### src/rtl/hm_10_state_line_generator_pkg.sv
`default_nettype none
// ============================================================================
// Module      : hm10_pkg
// Description : Shared definitions for the HM-10 STATE line generator:
//               link_state encodings, counter width, default timing and the
//               internal FSM state type.
// Revision    : 1.0 - initial release
// ============================================================================
package hm10_pkg;

    // Externally visible link_state encodings (shared with the checker)
    localparam logic [1:0] LS_OFF        = 2'b00;
    localparam logic [1:0] LS_ADVERTISE  = 2'b01;
    localparam logic [1:0] LS_CONNECTING = 2'b10;
    localparam logic [1:0] LS_CONNECTED  = 2'b11;

    // Width of every timing counter
    localparam int CNT_W = 32;

    // Default timing, in clock cycles
    localparam int unsigned DEFAULT_HALF_PERIOD     = 500000;
    localparam int unsigned DEFAULT_CONNECT_DELAY   = 1000;
    localparam int unsigned DEFAULT_DISCONNECT_HOLD = 2000;

    // Internal FSM states; DROPPED is hidden behind the OFF encoding
    typedef enum logic [2:0] {
        ST_OFF        = 3'd0,
        ST_ADVERTISE  = 3'd1,
        ST_CONNECTING = 3'd2,
        ST_CONNECTED  = 3'd3,
        ST_DROPPED    = 3'd4
    } gen_state_t;

    // Map an internal state onto its reported link_state encoding
    function automatic logic [1:0] link_code(input gen_state_t s);
        logic [1:0] code;
        code = LS_OFF;
        case (s)
            ST_ADVERTISE:  code = LS_ADVERTISE;
            ST_CONNECTING: code = LS_CONNECTING;
            ST_CONNECTED:  code = LS_CONNECTED;
            default:       code = LS_OFF;
        endcase
        return code;
    endfunction

endpackage
`default_nettype wire

### src/rtl/hm_10_state_line_generator_if.sv
`default_nettype none
// ============================================================================
// Module      : hm_10_state_line_generator_if
// Description : Control/status bundle between a BLE "central" (master) and
//               the HM-10 STATE line generator (slave).
//               Optional macro HM10_STATE_GEN_TOGGLE_COUNT_EN adds toggle_count.
// Revision    : 1.0 - initial release
// ============================================================================
interface hm_10_state_line_generator_if;

    logic        power_enable;
    logic        connect_request;
    logic        force_drop;
    logic        state_line;
    logic [1:0]  link_state;
    logic        connected;
`ifdef HM10_STATE_GEN_TOGGLE_COUNT_EN
    logic [15:0] toggle_count;
`endif

`ifdef HM10_STATE_GEN_TOGGLE_COUNT_EN
    modport master (
        output power_enable, connect_request, force_drop,
        input  state_line, link_state, connected, toggle_count
    );
    modport slave (
        input  power_enable, connect_request, force_drop,
        output state_line, link_state, connected, toggle_count
    );
`else
    modport master (
        output power_enable, connect_request, force_drop,
        input  state_line, link_state, connected
    );
    modport slave (
        input  power_enable, connect_request, force_drop,
        output state_line, link_state, connected
    );
`endif

endinterface
`default_nettype wire

### src/rtl/hm_10_state_line_generator_terminal_count_counter.sv
`default_nettype none
// ============================================================================
// Module      : terminal_count_counter
// Description : Up-counter with synchronous clear and enable that wraps at a
//               runtime limit; o_done flags the enabled terminal-count cycle.
// Revision    : 1.0 - initial release
// ============================================================================
module terminal_count_counter
    import hm10_pkg::*;
#(
    parameter int WIDTH = CNT_W
) (
    input  wire logic             clk,
    input  wire logic             rst,
    input  wire logic             i_clear,
    input  wire logic             i_en,
    input  wire logic [WIDTH-1:0] i_limit,
    output logic                  o_done
);

    logic [WIDTH-1:0] r_count;
    logic             w_terminal;

    assign w_terminal = (r_count == (i_limit - WIDTH'(1)));
    assign o_done     = i_en && w_terminal;

    // Count 0..limit-1 while enabled; clear has priority over counting
    always_ff @(posedge clk) begin
        if (rst || i_clear) begin
            r_count <= '0;
        end else if (i_en) begin
            r_count <= w_terminal ? '0 : r_count + WIDTH'(1);
        end
    end

endmodule
`default_nettype wire

### src/rtl/hm_10_state_line_generator.sv
`default_nettype none
// ============================================================================
// Module      : hm_10_state_line_generator
// Description : Emulates the HM-10 BLE STATE pin: blinks while advertising or
//               connecting, steady high when connected, low for a hold time
//               after a link drop. All outputs registered from next state.
//               Optional macro HM10_STATE_GEN_TOGGLE_COUNT_EN adds a 16-bit
//               state_line transition counter.
// Revision    : 1.0 - initial release
// ============================================================================
module hm_10_state_line_generator
    import hm10_pkg::*;
#(
    parameter int unsigned HALF_PERIOD     = DEFAULT_HALF_PERIOD,
    parameter int unsigned CONNECT_DELAY   = DEFAULT_CONNECT_DELAY,
    parameter int unsigned DISCONNECT_HOLD = DEFAULT_DISCONNECT_HOLD
) (
    input  wire logic               clock,
    input  wire logic               reset,
    hm_10_state_line_generator_if.slave bus
);

    localparam logic [CNT_W-1:0] C_HALF_LIMIT  = CNT_W'(HALF_PERIOD);
    localparam logic [CNT_W-1:0] C_DELAY_LIMIT = CNT_W'(CONNECT_DELAY);
    localparam logic [CNT_W-1:0] C_HOLD_LIMIT  = CNT_W'(DISCONNECT_HOLD);

    gen_state_t r_state;
    logic       r_blink;
    logic       r_line;
    logic [1:0] r_link;
    logic       r_conn;
`ifdef HM10_STATE_GEN_TOGGLE_COUNT_EN
    logic [15:0] r_toggle_cnt;
`endif

    gen_state_t w_state_nxt;
    logic       w_blink_nxt;
    logic       w_line_nxt;
    logic       w_in_blink;
    logic       w_nxt_blink;
    logic       w_blink_done;
    logic       w_delay_done;
    logic       w_hold_done;

    assign w_in_blink  = (r_state == ST_ADVERTISE) || (r_state == ST_CONNECTING);
    assign w_nxt_blink = (w_state_nxt == ST_ADVERTISE) || (w_state_nxt == ST_CONNECTING);

    // Blink phase survives ADVERTISE<->CONNECTING; restarts from 0 on any entry
    terminal_count_counter #(.WIDTH(CNT_W)) u_blink_cnt (
        .clk     (clock),
        .rst     (reset),
        .i_clear (!bus.power_enable || !w_in_blink),
        .i_en    (w_in_blink),
        .i_limit (C_HALF_LIMIT),
        .o_done  (w_blink_done)
    );

    // Connect delay restarts whenever the request is withdrawn
    terminal_count_counter #(.WIDTH(CNT_W)) u_delay_cnt (
        .clk     (clock),
        .rst     (reset),
        .i_clear (!bus.power_enable || (r_state != ST_CONNECTING) || !bus.connect_request),
        .i_en    (r_state == ST_CONNECTING),
        .i_limit (C_DELAY_LIMIT),
        .o_done  (w_delay_done)
    );

    // Disconnect hold only runs inside DROPPED
    terminal_count_counter #(.WIDTH(CNT_W)) u_hold_cnt (
        .clk     (clock),
        .rst     (reset),
        .i_clear (!bus.power_enable || (r_state != ST_DROPPED)),
        .i_en    (r_state == ST_DROPPED),
        .i_limit (C_HOLD_LIMIT),
        .o_done  (w_hold_done)
    );

    // Next-state logic: power loss beats everything, then force_drop
    always_comb begin
        w_state_nxt = r_state;
        if (!bus.power_enable) begin
            w_state_nxt = ST_OFF;
        end else begin
            case (r_state)
                ST_OFF:        w_state_nxt = ST_ADVERTISE;
                ST_ADVERTISE:  if (bus.connect_request) w_state_nxt = ST_CONNECTING;
                ST_CONNECTING: begin
                    if (!bus.connect_request) w_state_nxt = ST_ADVERTISE;
                    else if (w_delay_done)    w_state_nxt = ST_CONNECTED;
                end
                ST_CONNECTED:  if (bus.force_drop || !bus.connect_request) w_state_nxt = ST_DROPPED;
                ST_DROPPED:    if (w_hold_done) w_state_nxt = ST_ADVERTISE;
                default:       w_state_nxt = ST_OFF;
            endcase
        end
    end

    // Next blink bit and line level derived from the next state
    always_comb begin
        w_blink_nxt = 1'b0;
        if (w_nxt_blink && w_in_blink) begin
            w_blink_nxt = r_blink ^ w_blink_done;
        end
        case (w_state_nxt)
            ST_ADVERTISE, ST_CONNECTING: w_line_nxt = w_blink_nxt;
            ST_CONNECTED:                w_line_nxt = 1'b1;
            default:                     w_line_nxt = 1'b0;
        endcase
    end

    // State register and registered outputs, all updated on the same edge
    always_ff @(posedge clock) begin
        if (reset) begin
            r_state      <= ST_OFF;
            r_blink      <= 1'b0;
            r_line       <= 1'b0;
            r_link       <= LS_OFF;
            r_conn       <= 1'b0;
`ifdef HM10_STATE_GEN_TOGGLE_COUNT_EN
            r_toggle_cnt <= 16'd0;
`endif
        end else begin
            r_state <= w_state_nxt;
            r_blink <= w_blink_nxt;
            r_line  <= w_line_nxt;
            r_link  <= link_code(w_state_nxt);
            r_conn  <= (w_state_nxt == ST_CONNECTED);
`ifdef HM10_STATE_GEN_TOGGLE_COUNT_EN
            if (w_state_nxt == ST_OFF) begin
                r_toggle_cnt <= 16'd0;
            end else if (w_line_nxt != r_line) begin
                r_toggle_cnt <= r_toggle_cnt + 16'd1;
            end
`endif
        end
    end

    assign bus.state_line   = r_line;
    assign bus.link_state   = r_link;
    assign bus.connected    = r_conn;
`ifdef HM10_STATE_GEN_TOGGLE_COUNT_EN
    assign bus.toggle_count = r_toggle_cnt;
`endif

endmodule
`default_nettype wire
### src/flat_wrapper.sv
// flat-port wrapper written by rule: the top's interface ports become plain ports
module hm_10_state_line_generator_flat import hm10_pkg::*;
#(
    parameter int unsigned HALF_PERIOD     = DEFAULT_HALF_PERIOD,
    parameter int unsigned CONNECT_DELAY   = DEFAULT_CONNECT_DELAY,
    parameter int unsigned DISCONNECT_HOLD = DEFAULT_DISCONNECT_HOLD
)
  (clock, reset, bus_power_enable, bus_connect_request, bus_force_drop, bus_state_line, bus_link_state, bus_connected);
  hm_10_state_line_generator_if bus_i ();
  input  wire logic clock;
  input  wire logic reset;
  input wire logic [$bits(bus_i.power_enable)-1:0] bus_power_enable;
  input wire logic [$bits(bus_i.connect_request)-1:0] bus_connect_request;
  input wire logic [$bits(bus_i.force_drop)-1:0] bus_force_drop;
  output wire logic [$bits(bus_i.state_line)-1:0] bus_state_line;
  output wire logic [$bits(bus_i.link_state)-1:0] bus_link_state;
  output wire logic [$bits(bus_i.connected)-1:0] bus_connected;
  assign bus_i.power_enable = bus_power_enable;
  assign bus_i.connect_request = bus_connect_request;
  assign bus_i.force_drop = bus_force_drop;
  assign bus_state_line = bus_i.state_line;
  assign bus_link_state = bus_i.link_state;
  assign bus_connected = bus_i.connected;
  hm_10_state_line_generator #(.HALF_PERIOD(HALF_PERIOD), .CONNECT_DELAY(CONNECT_DELAY), .DISCONNECT_HOLD(DISCONNECT_HOLD)) u_core (.clock(clock), .reset(reset), .bus(bus_i));
endmodule
### config.mk
export PLATFORM = ihp-sg13g2
export DESIGN_NAME = hm_10_state_line_generator_flat
export DESIGN_NICKNAME = d
export VERILOG_FILES = /design/src/rtl/hm_10_state_line_generator_pkg.sv /design/src/rtl/hm_10_state_line_generator_if.sv /design/src/rtl/hm_10_state_line_generator_terminal_count_counter.sv /design/src/rtl/hm_10_state_line_generator.sv /design/src/flat_wrapper.sv
export SDC_FILE = /design/constraint.sdc
export NUM_CORES = 1
export LEC_CHECK = 0
export BUFFER_PORTS_ARGS = -buffer_cell sg13g2_buf_2
export CAP_MARGIN = 25
export CORE_UTILIZATION = 55
export DETAILED_ROUTE_END_ITERATION = 8
export HOLD_SLACK_MARGIN = 0.15
export PLACE_DENSITY = 0.74
export SLEW_MARGIN = 5
export SYNTH_ARGS = -nofsm -noshare
export SYNTH_HDL_FRONTEND = slang
export SYNTH_SLANG_ARGS = --single-unit
export TNS_END_PERCENT = 10
### constraint.sdc
create_clock -name clock -period 2.07 [get_ports clock]
set_input_delay 0.207 -clock clock [delete_from_list [all_inputs] [get_ports clock]]
set_output_delay 0.207 -clock clock [all_outputs]
set_load 0.01 [all_outputs]
======== After elaboration in Yosys (flattened, before gate mapping) ========
Index checks and enable logic that the tools add are counted.
cells by class
  add/subtract/negate cells ............... 3
  eq/ne operators ......................... 12
  mux-type cells .......................... 13
  bitwise logic cells ..................... 1
  reduce and logical (&&, ||, !) cells .... 19
operators by type and width
  operator                                                                  number
  32-bit by 1-bit adder with 32-bit output (second input constant)          3
  32-bit 2-to-1 mux                                                         3
  32-bit by 10-bit == test with 1-bit output (second input constant)        1
  32-bit by 11-bit == test with 1-bit output (second input constant)        1
  32-bit by 19-bit == test with 1-bit output (second input constant)        1
  3-bit 2-to-1 mux                                                          6
  3-bit one-hot mux with 5 select lines                                     1
  3-bit by 2-bit == test with 1-bit output (second input constant)          4
  1-bit logical OR                                                          10
  3-bit by 1-bit == test with 1-bit output (second input constant)          2
  2-bit one-hot mux with 3 select lines                                     1
  1-bit logical AND                                                         4
  3-bit == test (second input constant)                                     1
  1-bit zero test                                                           3
  3-bit zero test                                                           1
  3-bit by 2-bit inequality test with 1-bit output (second input constant)  1
  3-bit inequality test (second input constant)                             1
  1-bit one-hot mux with 2 select lines                                     1
  2-bit OR reduction                                                        1
  1-bit 2-to-1 mux                                                          1
  1-bit bitwise XOR                                                         1
word-level totals
  bits in registers ....................... 104
  bits of input ports ..................... 5
  output and inout port bits .............. 4
  logic and storage cells ................. 56

======== Logic depth before layout (Yosys ltp) ========
Gate-level depths: netlist of run 1.
  depth in word-level cells ............... 11
  mapped depth ............................ 7
  depth with buffers taken out ............ 5

======== Hierarchy ========
A second synthesis of run 1 with hierarchy kept.
second synthesis, totals
  cells, all modules ...................... 1158
  area, all modules ....................... 17301.9 um^2
by module, submodules not included
  module                      instances  cells each  area an instance (um^2)  seq. area each (um^2)
  terminal_count_counter      3          368         5493.9                   1567.6
  hm_10_state_line_generator  1          54          820.1                    391.9

======== Worst setup path before layout of run 1 ========
No wires, ideal clock.
  path kind ............................... reg-to-reg
  start point ............................. register u_core.u_delay_cnt.r_count[7]
  end point ............................... register u_core.u_delay_cnt.r_count[26]
  library setup time ...................... 0.122 ns
  arrival time ............................ 1.219 ns
  data required time ...................... 1.948 ns
  slack ................................... 0.729 ns
  stages on the path, launching flop included .. 8
  path buffers ............................ 2
  period minus slack after synthesis ...... 1.341 ns
  path through ............................ dfrbpq_1 -> nand4_1 -> nor4_2 -> buf_8 -> nand4_1 -> buf_4 -> or3_1 -> a21oi_2
on the way
  longest elaborated chain between the ends .. 2
  elaborated cells between the ends (all ways) .. 3
  classes of those cells .................. add/sub: 1; eq/ne: 1; mux: 1
ends and longest elaborated chain
  item                                                                                                           line                                                                                                              text
  from (decl)                                                                                                    hm_10_state_line_generator_terminal_count_counter.sv:21                                                           logic [WIDTH-1:0] r_count;
  from (signal assigned)                                                                                         hm_10_state_line_generator_terminal_count_counter.sv:32                                                           r_count <= w_terminal ? '0 : r_count + WIDTH'(1);
  32-bit by 1-bit adder with 32-bit output / 32-bit by 10-bit == test with 1-bit output (equally long branches)  hm_10_state_line_generator_terminal_count_counter.sv:32, hm_10_state_line_generator_terminal_count_counter.sv:24
  32-bit 2-to-1 mux *                                                                                            hm_10_state_line_generator_terminal_count_counter.sv:32
Every way passes the cells marked *; elsewhere a longest branch is shown, timed or not.
A chain may end at the register's enable or synchronous reset.

======== Worst setup path in the final report of run 1 ========
  start point ............................. register u_core.u_delay_cnt.r_count[7]
  end point ............................... register u_core.u_delay_cnt.r_count[25]
Same word-level chain as after synthesis.

==> run_summary.xml, run 1 <==
<?xml version="1.0" encoding="UTF-8"?>
<metrics>
  <group name="drt">
    <metric name="drt_initial_violations" unit="">202</metric>
    <metric name="count_of_tritonroute_iterations_in_the_first_routing_pass" unit="">4</metric>
    <metric name="final_wl" unit="um">13650</metric>
    <metric name="dr_wl_metal3" unit="um">5338</metric>
    <metric name="avg_wl_per_cell" unit="um">19.53</metric>
    <metric name="route.vias.total" unit="">3986</metric>
    <metric name="drt-metal2-wl" unit="um">7869</metric>
    <metric name="viasPerCell" unit="">5.702</metric>
    <metric name="antenna_violating_nets_remaining" unit="">0</metric>
    <metric name="drc" unit="">0</metric>
    <metric name="detailroute.wirelength.metal4" unit="um">445</metric>
  </group>
  <group name="pwr">
    <metric name="internal_power" unit="mW">3.327</metric>
    <metric name="seqPwrFrac" unit="%">70.9</metric>
    <metric name="power_leakage" unit="nW">417.9</metric>
    <metric name="max-vdd-ir-drop" unit="mV">4.062</metric>
    <metric name="share_of_total_power_in_the_clock_network" unit="%">27.8</metric>
    <metric name="switching_share" unit="%">13.33</metric>
    <metric name="switchingPower" unit="uW">511.7</metric>
    <metric name="pwr-share-comb" unit="%">1.3</metric>
    <metric name="pwr_dens" unit="mW/mm^2">350.6</metric>
  </group>
  <group name="worst_setup_path">
    <metric name="crit_path_start_kind" unit="">register</metric>
    <metric name="required_time_at_the_worst_slack_endpoint" unit="ns">2.28</metric>
    <metric name="critPathMaxFanout" unit="">8</metric>
    <metric name="r2r_start" unit="">u_core.u_delay_cnt.r_count[7]</metric>
    <metric name="reg2reg_to" unit="">u_core.u_delay_cnt.r_count[25]</metric>
    <metric name="end_kind" unit="">register</metric>
    <metric name="arrival_worst_endpoint" unit="ns">1.77</metric>
    <metric name="path_class" unit="">register to register</metric>
    <metric name="r2r_setup_slack" unit="ns">0.51</metric>
    <metric name="rr_worst_depth" unit="">7</metric>
  </group>
  <group name="clock_tree">
    <metric name="clk_path_buf_depth" unit="">2</metric>
    <metric name="cts_htree_levels" unit="">4</metric>
    <metric name="cts.sink_count" unit="">104</metric>
    <metric name="resized_cells_post_cts" unit="">0</metric>
    <metric name="postCtsSetupRepairBufs" unit="">0</metric>
    <metric name="cts_tree" unit="">done</metric>
    <metric name="cts_root_buf" unit="">sg13g2_buf_4</metric>
    <metric name="worstSkewPairLatency" unit="ns">0.34</metric>
    <metric name="cts_made_buffers" unit="">17</metric>
    <metric name="clk_pin_slew" unit="ns">0.04</metric>
  </group>
  <group name="placed_design">
    <metric name="hpwl" unit="um">10460</metric>
    <metric name="globalplace.congestion" unit="">0.4513</metric>
    <metric name="preCtsSetupSlack" unit="ns">0.5370</metric>
    <metric name="buffer_ports.inserted" unit="">8</metric>
  </group>
  <group name="status">
    <metric name="outcome" unit="">finished with violations</metric>
    <metric name="failed_checks" unit="">max-fanout violations</metric>
  </group>
  <group name="global_routing">
    <metric name="grt_overflow" unit="">0</metric>
    <metric name="first_pass_grt_wire_length" unit="um">23090</metric>
    <metric name="antenna_found_initial" unit="">0</metric>
    <metric name="groute.usage.overall" unit="%">6.890</metric>
    <metric name="first_global_vias" unit="">3915</metric>
    <metric name="grt_max_degree" unit="">17</metric>
  </group>
  <group name="hold_path">
    <metric name="hold_path_start" unit="">bus_power_enable</metric>
    <metric name="whs_endpoint" unit="">u_core.r_state[0]</metric>
    <metric name="worst_hold_path.num_cells" unit="">3</metric>
    <metric name="hold_class" unit="">primary input to register</metric>
  </group>
  <group name="flow_run">
    <metric name="timing.max_cap.violations" unit="">0</metric>
  </group>
  <group name="timing">
    <metric name="finalSetupViolations" unit="">0</metric>
    <metric name="hold_viol_final" unit="">0</metric>
    <metric name="pins_over_their_slew_limit" unit="">0</metric>
    <metric name="final.setup.worst_slack" unit="ns">0.5119</metric>
    <metric name="setup-tns-final" unit="ns">0</metric>
    <metric name="timing_worst_slew_pin_value" unit="ns">0.4420</metric>
    <metric name="worst_hold_slack" unit="ns">0.1955</metric>
    <metric name="min_period_over_period" unit="%">75.27</metric>
    <metric name="finalWorstPathRequiredPeriod" unit="ns">1.558</metric>
    <metric name="max_freq" unit="GHz">0.6418</metric>
    <metric name="slew_headroom" unit="%">82.37</metric>
    <metric name="fin_skew" unit="ns">0.005690</metric>
    <metric name="grt_setup_unrepaired" unit="">false</metric>
    <metric name="drv_fanout" unit="">1</metric>
  </group>
  <group name="finish">
    <metric name="antennaDiodeCount" unit="">0</metric>
    <metric name="layout-area-overhead-vs-synth" unit="%">12.51</metric>
    <metric name="finalNetCount" unit="">698</metric>
    <metric name="final_cell_mix" unit="">sg13g2_dfrbpq_1, sg13g2_tiehi, sg13g2_nor2_1</metric>
    <metric name="drive_gt1_share" unit="%">5.007</metric>
  </group>
  <group name="floorplanning">
    <metric name="nWellTaps" unit="">0</metric>
    <metric name="placeableCoreArea" unit="mm^2">0.01703</metric>
    <metric name="i_o_pins" unit="">9</metric>
    <metric name="starting_density_of_the_core" unit="%">57.16</metric>
    <metric name="dieHeight" unit="um">168.0</metric>
    <metric name="overall_die_area" unit="mm^2">0.02823</metric>
    <metric name="dieWidth" unit="um">168.0</metric>
    <metric name="placement_rows" unit="">34</metric>
  </group>
  <group name="synthesis">
    <metric name="yosys_register_bits" unit="">104</metric>
    <metric name="yosysUniqueCellTypes" unit="">34</metric>
    <metric name="synth.avg_cell_area" unit="um^2">17.16</metric>
    <metric name="syn_area" unit="mm^2">0.009732</metric>
    <metric name="yosys_warnings" unit="">1</metric>
    <metric name="syn_inst" unit="">567</metric>
    <metric name="postSynth.topFlopCell" unit="">sg13g2_dfrbpq_1</metric>
    <metric name="synth-seq-area-share" unit="%">52.35</metric>
  </group>
</metrics>
-- logic make-up (layout without fill, tap and decap cells) --
kind of cell              count (synthesis)  in the layout  share of synthesized area (%)
buffers and inverters                    46             75                          3.505
AOI/OAI and AO/OA                        34             34                          3.411
and+or+nand+nor                         305            305                          29.01
other                                     1            104                        0.07457
xor gates and xnor gates                 73             73                          10.89
muxes                                     4              4                         0.7644
DFF                                     104            104                          52.35
-- area by class of cell --
class	count	area, um^2
multi-input cells	416	4289
fillers	868	6076
clock inverters	8	43.55
repair buffers	34	288.5
inverters	16	87.09
flip-flops and latches	104	5095
clock buffers	17	391.9
tie cells	104	754.8
-- worst max path at each step --
stage                                             start                             end  slack [ns]  cells past startpoint
after floorplan           u_core.u_delay_cnt.r_count[7]  u_core.u_delay_cnt.r_count[26]        0.73                      7
after global placement    u_core.u_delay_cnt.r_count[7]  u_core.u_delay_cnt.r_count[23]        0.59                      7
after detailed placement  u_core.u_delay_cnt.r_count[7]  u_core.u_delay_cnt.r_count[25]        0.54                      7
after CTS                 u_core.u_delay_cnt.r_count[7]  u_core.u_delay_cnt.r_count[25]        0.52                      7
after global routing      u_core.u_delay_cnt.r_count[7]  u_core.u_delay_cnt.r_count[25]        0.34                      7
final                     u_core.u_delay_cnt.r_count[7]  u_core.u_delay_cnt.r_count[25]        0.51                      7
-- what timing repair did --
item                       in CTS  in global routing
hold endpoints to repair        4                  2
hold buffers                    1                  2
setup endpoints to repair       0                  0
-- cells in the mapped netlist (3+ instances only) --
| cell | number | area share (%) |
|---|---|---|
| sg13g2_xnor2_1 | 24 | 3.6 |
| sg13g2_nand4_1 | 36 | 4.0 |
| sg13g2_nor3_1 | 12 | 1.1 |
| sg13g2_and3_1 | 7 | 0.91 |
| sg13g2_or3_1 | 7 | 0.91 |
| sg13g2_nand2b_1 | 4 | 0.37 |
| sg13g2_or4_1 | 6 | 0.89 |
| sg13g2_a21oi_1 | 11 | 1.0 |
| sg13g2_mux2_1 | 3 | 0.56 |
| sg13g2_and2_1 | 16 | 1.5 |
| sg13g2_buf_1 | 21 | 1.6 |
| sg13g2_nor4_1 | 16 | 1.8 |
| sg13g2_dfrbpq_1 | 104 | 52 |
| sg13g2_and4_1 | 12 | 1.8 |
| sg13g2_a21oi_2 | 3 | 0.45 |
| sg13g2_nor2_1 | 91 | 6.8 |
| sg13g2_inv_1 | 16 | 0.89 |
| sg13g2_buf_2 | 7 | 0.65 |
| sg13g2_o21ai_1 | 18 | 1.7 |
| sg13g2_nand3_1 | 34 | 3.2 |
| sg13g2_nor2b_1 | 10 | 0.93 |
| sg13g2_or3_2 | 3 | 0.45 |
| sg13g2_or2_1 | 3 | 0.28 |
| sg13g2_nand2_1 | 43 | 3.2 |
| sg13g2_xor2_1 | 49 | 7.3 |
-- power by group through the flow --
stage	Clock [mW]	Combinational [mW]	Sequential [mW]
2_1_floorplan	0	0.0336	2.75
3_3_place_gp	0	0.0422	2.75
3_5_place_dp	0	0.0427	2.75
4_1_cts	1.11	0.0440	2.72
5_1_grt	1.17	0.0572	2.72
6_report	1.07	0.0495	2.72
-- worst max-delay path: stages, from the launching register on --
cell             delay (ns)
sg13g2_dfrbpq_1        0.22
sg13g2_nand4_1         0.28
sg13g2_nor4_2          0.24
sg13g2_nand4_1         0.25
sg13g2_buf_1           0.18
sg13g2_buf_1           0.10
sg13g2_o21ai_1         0.10
sg13g2_a21oi_1         0.07
-- registers in the layout (all words and copies together) (netlist names) --
register,flops
u_core.r_state,3
u_core.bus.link_state,2
u_core.bus.state_line,1
u_core.u_hold_cnt.r_count,32
u_core.u_delay_cnt.r_count,32
u_core.bus.connected,1
u_core.r_blink,1
u_core.u_blink_cnt.r_count,32
-- metrics by stage --
stage | total power, mW | area, um^2 | cells | utilization, %
after floorplan | 2.785 | 10480 | 670 | -
after global placement | 2.794 | 10470 | 671 | 61.47
after detailed placement | 2.795 | 10470 | 671 | 61.47
after CTS | 3.870 | 10920 | 697 | 64.12
after global routing | 3.949 | 10950 | 699 | 64.31
final | 3.839 | 10950 | 699 | 64.31
-- metal layers --
| layer | global-route usage (%) | vias to the layer above | share of wire [%] |
|---|---|---|---|
| Metal1 | - | 2174 | - |
| Metal5 | 0 | - | 0 |
| Metal2 | 18.95 | 1711 | 58 |
| Metal3 | 9.659 | 101 | 39 |
| Metal4 | 0.06461 | 0 | 3.3 |
No activity file was read; power rests on OpenSTA's default activity.
==> inputs of run 2 (changes only) <==
Clock period 2.07 ns to 1.5 ns, I/O delays scaled along.
==> run 2 against run 1 <==
Combinational power grew 38%. Routed wire length increased by 0.38%. Critical path depth unchanged. Flip-flop and latch count did not move. Sequential share of layout area down 0.59 points. Final cell count is 2.3% higher. Die area unchanged. Register-to-register slack got worse by 0.44 ns. Design area grew 1.3%. Largest cell class unchanged. Global-route usage about the same. Power increased by 38%. The run still ends with max-fanout violations unresolved. First-iteration DRC count up 9.9%.
==> run_summary.xml, run 2 (same netlist as run 1, synthesis figures left out) <==
<?xml version="1.0" encoding="UTF-8"?>
<metrics>
  <group name="drt">
    <metric name="final_wl" unit="um">13710</metric>
    <metric name="antenna_violating_nets_remaining" unit="">0</metric>
    <metric name="drt_initial_violations" unit="">222</metric>
    <metric name="drc" unit="">0</metric>
    <metric name="viasPerCell" unit="">5.628</metric>
    <metric name="count_of_tritonroute_iterations_in_the_first_routing_pass" unit="">4</metric>
    <metric name="avg_wl_per_cell" unit="um">19.17</metric>
    <metric name="route.vias.total" unit="">4024</metric>
  </group>
  <group name="worst_setup_path">
    <metric name="r2r_start" unit="">u_core.u_delay_cnt.r_count[0]</metric>
    <metric name="end_kind" unit="">register</metric>
    <metric name="worst_path_dominant_cell_family" unit="">simple AND/OR/NAND/NOR gates</metric>
    <metric name="critPathBufInv" unit="">2</metric>
    <metric name="max_stage_delay_cell_worst_path" unit="">sg13g2_nor4_2</metric>
    <metric name="cp_slowest_stage_delay" unit="ns">0.24</metric>
    <metric name="launch_point_of_the_critical_path" unit="">u_core.u_delay_cnt.r_count[0]</metric>
    <metric name="critPathMaxFanout" unit="">7</metric>
    <metric name="arrival_worst_endpoint" unit="ns">1.65</metric>
    <metric name="required_time_at_the_worst_slack_endpoint" unit="ns">1.71</metric>
    <metric name="crit_path_start_kind" unit="">register</metric>
    <metric name="timing.critical_path.cells" unit="">nand4_1, nor4_2, nand4_1, buf_2, buf_2, or3_1, a21oi_2</metric>
    <metric name="path_class" unit="">register to register</metric>
  </group>
  <group name="floorplanning">
    <metric name="i_o_pins" unit="">9</metric>
    <metric name="starting_density_of_the_core" unit="%">57.16</metric>
    <metric name="dieWidth" unit="um">168.0</metric>
    <metric name="overall_die_area" unit="mm^2">0.02823</metric>
    <metric name="placement_rows" unit="">34</metric>
    <metric name="dieHeight" unit="um">168.0</metric>
    <metric name="placeableCoreArea" unit="mm^2">0.01703</metric>
    <metric name="nWellTaps" unit="">0</metric>
  </group>
  <group name="finish">
    <metric name="drive_gt1_share" unit="%">5.874</metric>
    <metric name="reg_top3" unit="">u_core.u_blink_cnt.r_count: 32 flops, u_core.u_delay_cnt.r_count: 32 flops, u_core.u_hold_cnt.r_count: 32 flops</metric>
    <metric name="final_cell_mix" unit="">sg13g2_dfrbpq_1, sg13g2_tiehi, sg13g2_nor2_1</metric>
    <metric name="finalNetCount" unit="">714</metric>
    <metric name="layout-area-overhead-vs-synth" unit="%">13.94</metric>
    <metric name="final_core_occ" unit="%">65.13</metric>
    <metric name="antennaDiodeCount" unit="">0</metric>
  </group>
  <group name="clock_tree">
    <metric name="clk_path_buf_depth" unit="">2</metric>
    <metric name="worstSkewPairLatency" unit="ns">0.34</metric>
    <metric name="cts_htree_levels" unit="">4</metric>
    <metric name="cts_root_buf" unit="">sg13g2_buf_4</metric>
    <metric name="cts_made_buffers" unit="">17</metric>
    <metric name="clk_pin_slew" unit="ns">0.04</metric>
    <metric name="cts_tree" unit="">done</metric>
    <metric name="cts.sink_count" unit="">104</metric>
  </group>
  <group name="global_routing">
    <metric name="grt_overflow" unit="">0</metric>
    <metric name="first_global_vias" unit="">3973</metric>
    <metric name="grt_max_degree" unit="">17</metric>
    <metric name="antenna_found_initial" unit="">0</metric>
    <metric name="first_pass_grt_wire_length" unit="um">23130</metric>
    <metric name="groute.usage.overall" unit="%">6.869</metric>
  </group>
  <group name="timing">
    <metric name="finalSetupViolations" unit="">0</metric>
    <metric name="hold_viol_final" unit="">0</metric>
    <metric name="min_period_over_period" unit="%">95.51</metric>
    <metric name="slew_headroom" unit="%">90.41</metric>
    <metric name="timing_worst_slew_pin_value" unit="ns">0.2406</metric>
    <metric name="pins_over_their_slew_limit" unit="">0</metric>
    <metric name="max_freq" unit="GHz">0.6980</metric>
    <metric name="fin_skew" unit="ns">0.005227</metric>
    <metric name="finalWorstPathRequiredPeriod" unit="ns">1.433</metric>
    <metric name="drv_fanout" unit="">1</metric>
  </group>
  <group name="pwr">
    <metric name="p_total" unit="mW">5.309</metric>
    <metric name="max-vdd-ir-drop" unit="mV">4.134</metric>
    <metric name="power_leakage" unit="nW">411.7</metric>
    <metric name="pwr_dens" unit="mW/mm^2">478.8</metric>
  </group>
  <group name="status">
    <metric name="outcome" unit="">finished with violations</metric>
    <metric name="failed_checks" unit="">max-fanout violations</metric>
  </group>
  <group name="placed_design">
    <metric name="buffer_ports.inserted" unit="">8</metric>
    <metric name="hpwl" unit="um">10450</metric>
    <metric name="globalplace.congestion" unit="">0.4485</metric>
  </group>
  <group name="flow_run">
    <metric name="timing.max_cap.violations" unit="">0</metric>
  </group>
  <group name="hold_path">
    <metric name="hold_class" unit="">primary input to register</metric>
    <metric name="hold_path_start" unit="">reset</metric>
  </group>
</metrics>
[run 2: cell count changes in the layout (fill, tap and decap cells not counted), sizes merged]
cell	delta
buf	+16
[run 2: cell type report]
| class | instances | area, um^2 |
|---|---|---|
| tie | 104 | 754.8 |
| multi-input combinational | 416 | 4289 |
| clock buffer | 17 | 391.9 |
| fill | 857 | 5937 |
| inverter | 16 | 87.09 |
| sequential | 104 | 5095 |
| clock inverter | 8 | 43.55 |
| timing repair buffer | 50 | 428.2 |
[run 2: worst register-to-register path, stage delays in order (launching register included)]
cell	delay, ns
sg13g2_dfrbpq_1	0.23
sg13g2_nand4_1	0.22
sg13g2_nor4_2	0.24
sg13g2_nand4_1	0.15
sg13g2_buf_2	0.14
sg13g2_buf_2	0.12
sg13g2_or3_1	0.15
sg13g2_a21oi_2	0.06
[run 2: final timing paths]
check                           cells past startpoint                              to  slack, ns
worst min register to register                      1    u_core.u_hold_cnt.r_count[0]       0.31
worst min-delay path                                4               u_core.r_state[0]       0.16
worst max register to register                      7  u_core.u_delay_cnt.r_count[29]       0.07
worst max-delay path                                7  u_core.u_delay_cnt.r_count[29]       0.07
[run 2: through the flow]
stage / worst slack (ns) / cell area, um^2 / hold WS (ns) / cells / setup TNS (ns)
after floorplan: 0.1589 / 10480 / 0.2716 / 670 / 0
after global placement: 0.1048 / 10580 / 0.2970 / 685 / 0
after detailed placement: 0.07883 / 10580 / 0.3041 / 685 / 0
after CTS: 0.06253 / 11070 / 0.1608 / 713 / 0
after global routing: -0.002797 / 11090 / 0.1620 / 715 / -0.002797
final: 0.06735 / 11090 / 0.1616 / 715 / 0
[run 2: report_power, final]
group	internal, mW	switching (mW)	total (mW)
sequential	3.75	0.00319	3.76
clock	0.821	0.664	1.49
combinational	0.0178	0.0505	0.0684
total	4.59	0.718	5.31
[run 2: repair_timing]
item                                    CTS  global route
setup buffers                             0             2
endpoints found under the hold margin     6             0
resized for setup                         0             1
hold buffers                              3             0
endpoints found under the setup margin    0             7
[run 2: metal layers]
layer,vias to the layer above,wire length [um],track usage (%)
Metal3,71,5352,9.548
Metal4,2,386,0.01615
Metal1,2210,-,-
Metal5,-,2,0
Metal2,1741,7965,19.04
==> inputs of run 3 (changes only) <==
Settings changed: PLACE_DENSITY 0.74 to unset, PLACE_DENSITY_LB_ADDON set to 0.08.
==> run 3 against run 2 <==
The run still ends with max-fanout violations unresolved. Critical endpoint unchanged. Non-clock buffer count increased by 1. Design area increased by 0.28%. Die area unchanged. Hold slack improved by 0.062 ns. Clock skew decreased by 0.0011 ns.
==> run_summary.xml, run 3 (same netlist as run 1, synthesis figures left out) <==
<?xml version="1.0" encoding="UTF-8"?>
<metrics>
  <group name="status">
    <metric name="outcome" unit="">finished with violations</metric>
    <metric name="failed_checks" unit="">max-fanout violations</metric>
  </group>
  <group name="timing">
    <metric name="grt_setup_unrepaired" unit="">true</metric>
    <metric name="timing_worst_slew_pin_value" unit="ns">0.2829</metric>
    <metric name="drv_fanout" unit="">1</metric>
    <metric name="finalSetupViolations" unit="">0</metric>
    <metric name="finalWorstPathRequiredPeriod" unit="ns">1.443</metric>
    <metric name="setup-tns-final" unit="ns">0</metric>
    <metric name="pins_over_their_slew_limit" unit="">0</metric>
    <metric name="slew_headroom" unit="%">88.72</metric>
    <metric name="hold_viol_final" unit="">0</metric>
    <metric name="min_period_over_period" unit="%">96.22</metric>
    <metric name="fin_skew" unit="ns">0.004123</metric>
    <metric name="max_freq" unit="GHz">0.6928</metric>
  </group>
  <group name="drt">
    <metric name="route.vias.total" unit="">4025</metric>
    <metric name="drt-metal2-wl" unit="um">7906</metric>
    <metric name="antenna_violating_nets_remaining" unit="">0</metric>
    <metric name="detailroute.wirelength.metal4" unit="um">347</metric>
    <metric name="viasPerCell" unit="">5.622</metric>
    <metric name="drt_initial_violations" unit="">238</metric>
    <metric name="drc" unit="">0</metric>
    <metric name="dr_wl_metal3" unit="um">5435</metric>
    <metric name="avg_wl_per_cell" unit="um">19.12</metric>
    <metric name="final_wl" unit="um">13690</metric>
    <metric name="count_of_tritonroute_iterations_in_the_first_routing_pass" unit="">4</metric>
  </group>
  <group name="global_routing">
    <metric name="first_pass_grt_wire_length" unit="um">23160</metric>
    <metric name="grt_max_degree" unit="">17</metric>
    <metric name="first_global_vias" unit="">3953</metric>
    <metric name="groute.usage.overall" unit="%">6.957</metric>
    <metric name="antenna_found_initial" unit="">0</metric>
    <metric name="grt_overflow" unit="">0</metric>
  </group>
  <group name="placed_design">
    <metric name="globalplace.congestion" unit="">0.4455</metric>
    <metric name="buffer_ports.inserted" unit="">8</metric>
    <metric name="hpwl" unit="um">10520</metric>
    <metric name="placedCellCount" unit="">685</metric>
  </group>
  <group name="finish">
    <metric name="number_of_filler_cells_placed_in_the_layout" unit="">854</metric>
    <metric name="layoutNonFillerInstCount" unit="">716</metric>
    <metric name="final_cell_mix" unit="">sg13g2_dfrbpq_1, sg13g2_tiehi, sg13g2_nor2_1</metric>
    <metric name="antennaDiodeCount" unit="">0</metric>
    <metric name="drive_gt1_share" unit="%">5.866</metric>
    <metric name="finalNetCount" unit="">715</metric>
    <metric name="layout-area-overhead-vs-synth" unit="%">14.26</metric>
    <metric name="reg_top3" unit="">u_core.u_blink_cnt.r_count: 32 flops, u_core.u_delay_cnt.r_count: 32 flops, u_core.u_hold_cnt.r_count: 32 flops</metric>
    <metric name="final_core_occ" unit="%">65.31</metric>
  </group>
  <group name="floorplanning">
    <metric name="placeableCoreArea" unit="mm^2">0.01703</metric>
    <metric name="starting_density_of_the_core" unit="%">57.16</metric>
    <metric name="dieHeight" unit="um">168.0</metric>
    <metric name="dieWidth" unit="um">168.0</metric>
    <metric name="overall_die_area" unit="mm^2">0.02823</metric>
    <metric name="i_o_pins" unit="">9</metric>
    <metric name="nWellTaps" unit="">0</metric>
    <metric name="placement_rows" unit="">34</metric>
  </group>
  <group name="clock_tree">
    <metric name="worstSkewPairLatency" unit="ns">0.34</metric>
    <metric name="cts_made_buffers" unit="">17</metric>
    <metric name="clk_pin_slew" unit="ns">0.04</metric>
    <metric name="cts_root_buf" unit="">sg13g2_buf_4</metric>
    <metric name="cts_htree_levels" unit="">4</metric>
    <metric name="clk_path_buf_depth" unit="">2</metric>
    <metric name="cts.sink_count" unit="">104</metric>
    <metric name="cts_tree" unit="">done</metric>
  </group>
  <group name="worst_setup_path">
    <metric name="path_class" unit="">register to register</metric>
    <metric name="critPathMaxFanout" unit="">8</metric>
    <metric name="end_kind" unit="">register</metric>
    <metric name="required_time_at_the_worst_slack_endpoint" unit="ns">1.72</metric>
    <metric name="arrival_worst_endpoint" unit="ns">1.66</metric>
    <metric name="crit_path_start_kind" unit="">register</metric>
  </group>
  <group name="flow_run">
    <metric name="timing.max_cap.violations" unit="">0</metric>
  </group>
  <group name="hold_path">
    <metric name="hold_class" unit="">primary input to register</metric>
  </group>
  <group name="pwr">
    <metric name="pwr_dens" unit="mW/mm^2">476.9</metric>
    <metric name="power_leakage" unit="nW">410.8</metric>
    <metric name="max-vdd-ir-drop" unit="mV">5.354</metric>
  </group>
</metrics>
[run 3: cell types whose count changed in the layout (fill, tap and decap cells not counted), sizes merged]
cell and change:
buf -1, dlygate4sd3 +2
[run 3: path summary, 6_finish.rpt]
kind	depth (start not counted)	startpoint	slack [ns]	to
setup / recovery	7	u_core.u_delay_cnt.r_count[6]	0.06	u_core.u_delay_cnt.r_count[29]
hold / removal	5	bus_power_enable	0.22	u_core.u_hold_cnt.r_count[28]
setup reg to reg	7	u_core.u_delay_cnt.r_count[6]	0.06	u_core.u_delay_cnt.r_count[29]
hold reg to reg	1	u_core.u_delay_cnt.r_count[0]	0.32	u_core.u_delay_cnt.r_count[0]
[run 3: final cells by class]
cell class	instances	area [um^2]	share of cell area (%)
inverters	16	87.09	0.7832
clock inverters	8	43.55	0.3916
repair buffers	51	444.5	3.997
flip-flops and latches	104	5095	45.81
multi-input cells	416	4304	38.70
clock buffers	17	391.9	3.524
tie cells	104	754.8	6.787
[run 3: per-stage QoR]
| stage | hold WS, ns | area [um^2] | total power, mW | setup slack [ns] |
|---|---|---|---|---|
| final | 0.2235 | 11120 | 5.303 | 0.05668 |
| after floorplan | 0.2716 | 10480 | 3.843 | 0.1589 |
| after detailed placement | 0.3044 | 10570 | 3.857 | 0.05347 |
| after global routing | 0.2397 | 11120 | 5.457 | -0.04550 |
| after CTS | 0.2533 | 11090 | 5.336 | 0.02793 |
| after global placement | 0.2950 | 10570 | 3.856 | 0.1328 |
[run 3: repair_timing]
item / 4_1_cts / 5_1_grt
resized for setup: 0 / 5
hold endpoints to repair: 8 / 0
setup endpoints to repair: 0 / 15
setup buffers: 0 / 1
hold buffers: 5 / 0
[run 3: per-layer routing]
| metal | global-route usage (%) | part of all wire (%) | up-vias |
|---|---|---|---|
| Metal5 | 0 | 0 | - |
| Metal4 | 0.03230 | 2.5 | 0 |
| Metal3 | 10.04 | 40 | 76 |
| Metal2 | 18.79 | 58 | 1733 |
| Metal1 | - | - | 2216 |
[run 3: report_power, final]
part | total [mW] | switching (mW) | internal, mW
logic | 0.0708 | 0.0508 | 0.0199
clock network | 1.48 | 0.655 | 0.821
registers | 3.76 | 0.00317 | 3.75
total | 5.30 | 0.709 | 4.59
[run 3: worst max-delay path: stages, from the launching register on]
cell and delay (ns):
sg13g2_dfrbpq_1 0.24, sg13g2_nand4_1 0.16, sg13g2_buf_4 0.12, sg13g2_nor4_2 0.20, sg13g2_nand4_1 0.21, sg13g2_buf_1 0.18, sg13g2_or3_1 0.16, sg13g2_a21oi_2 0.06
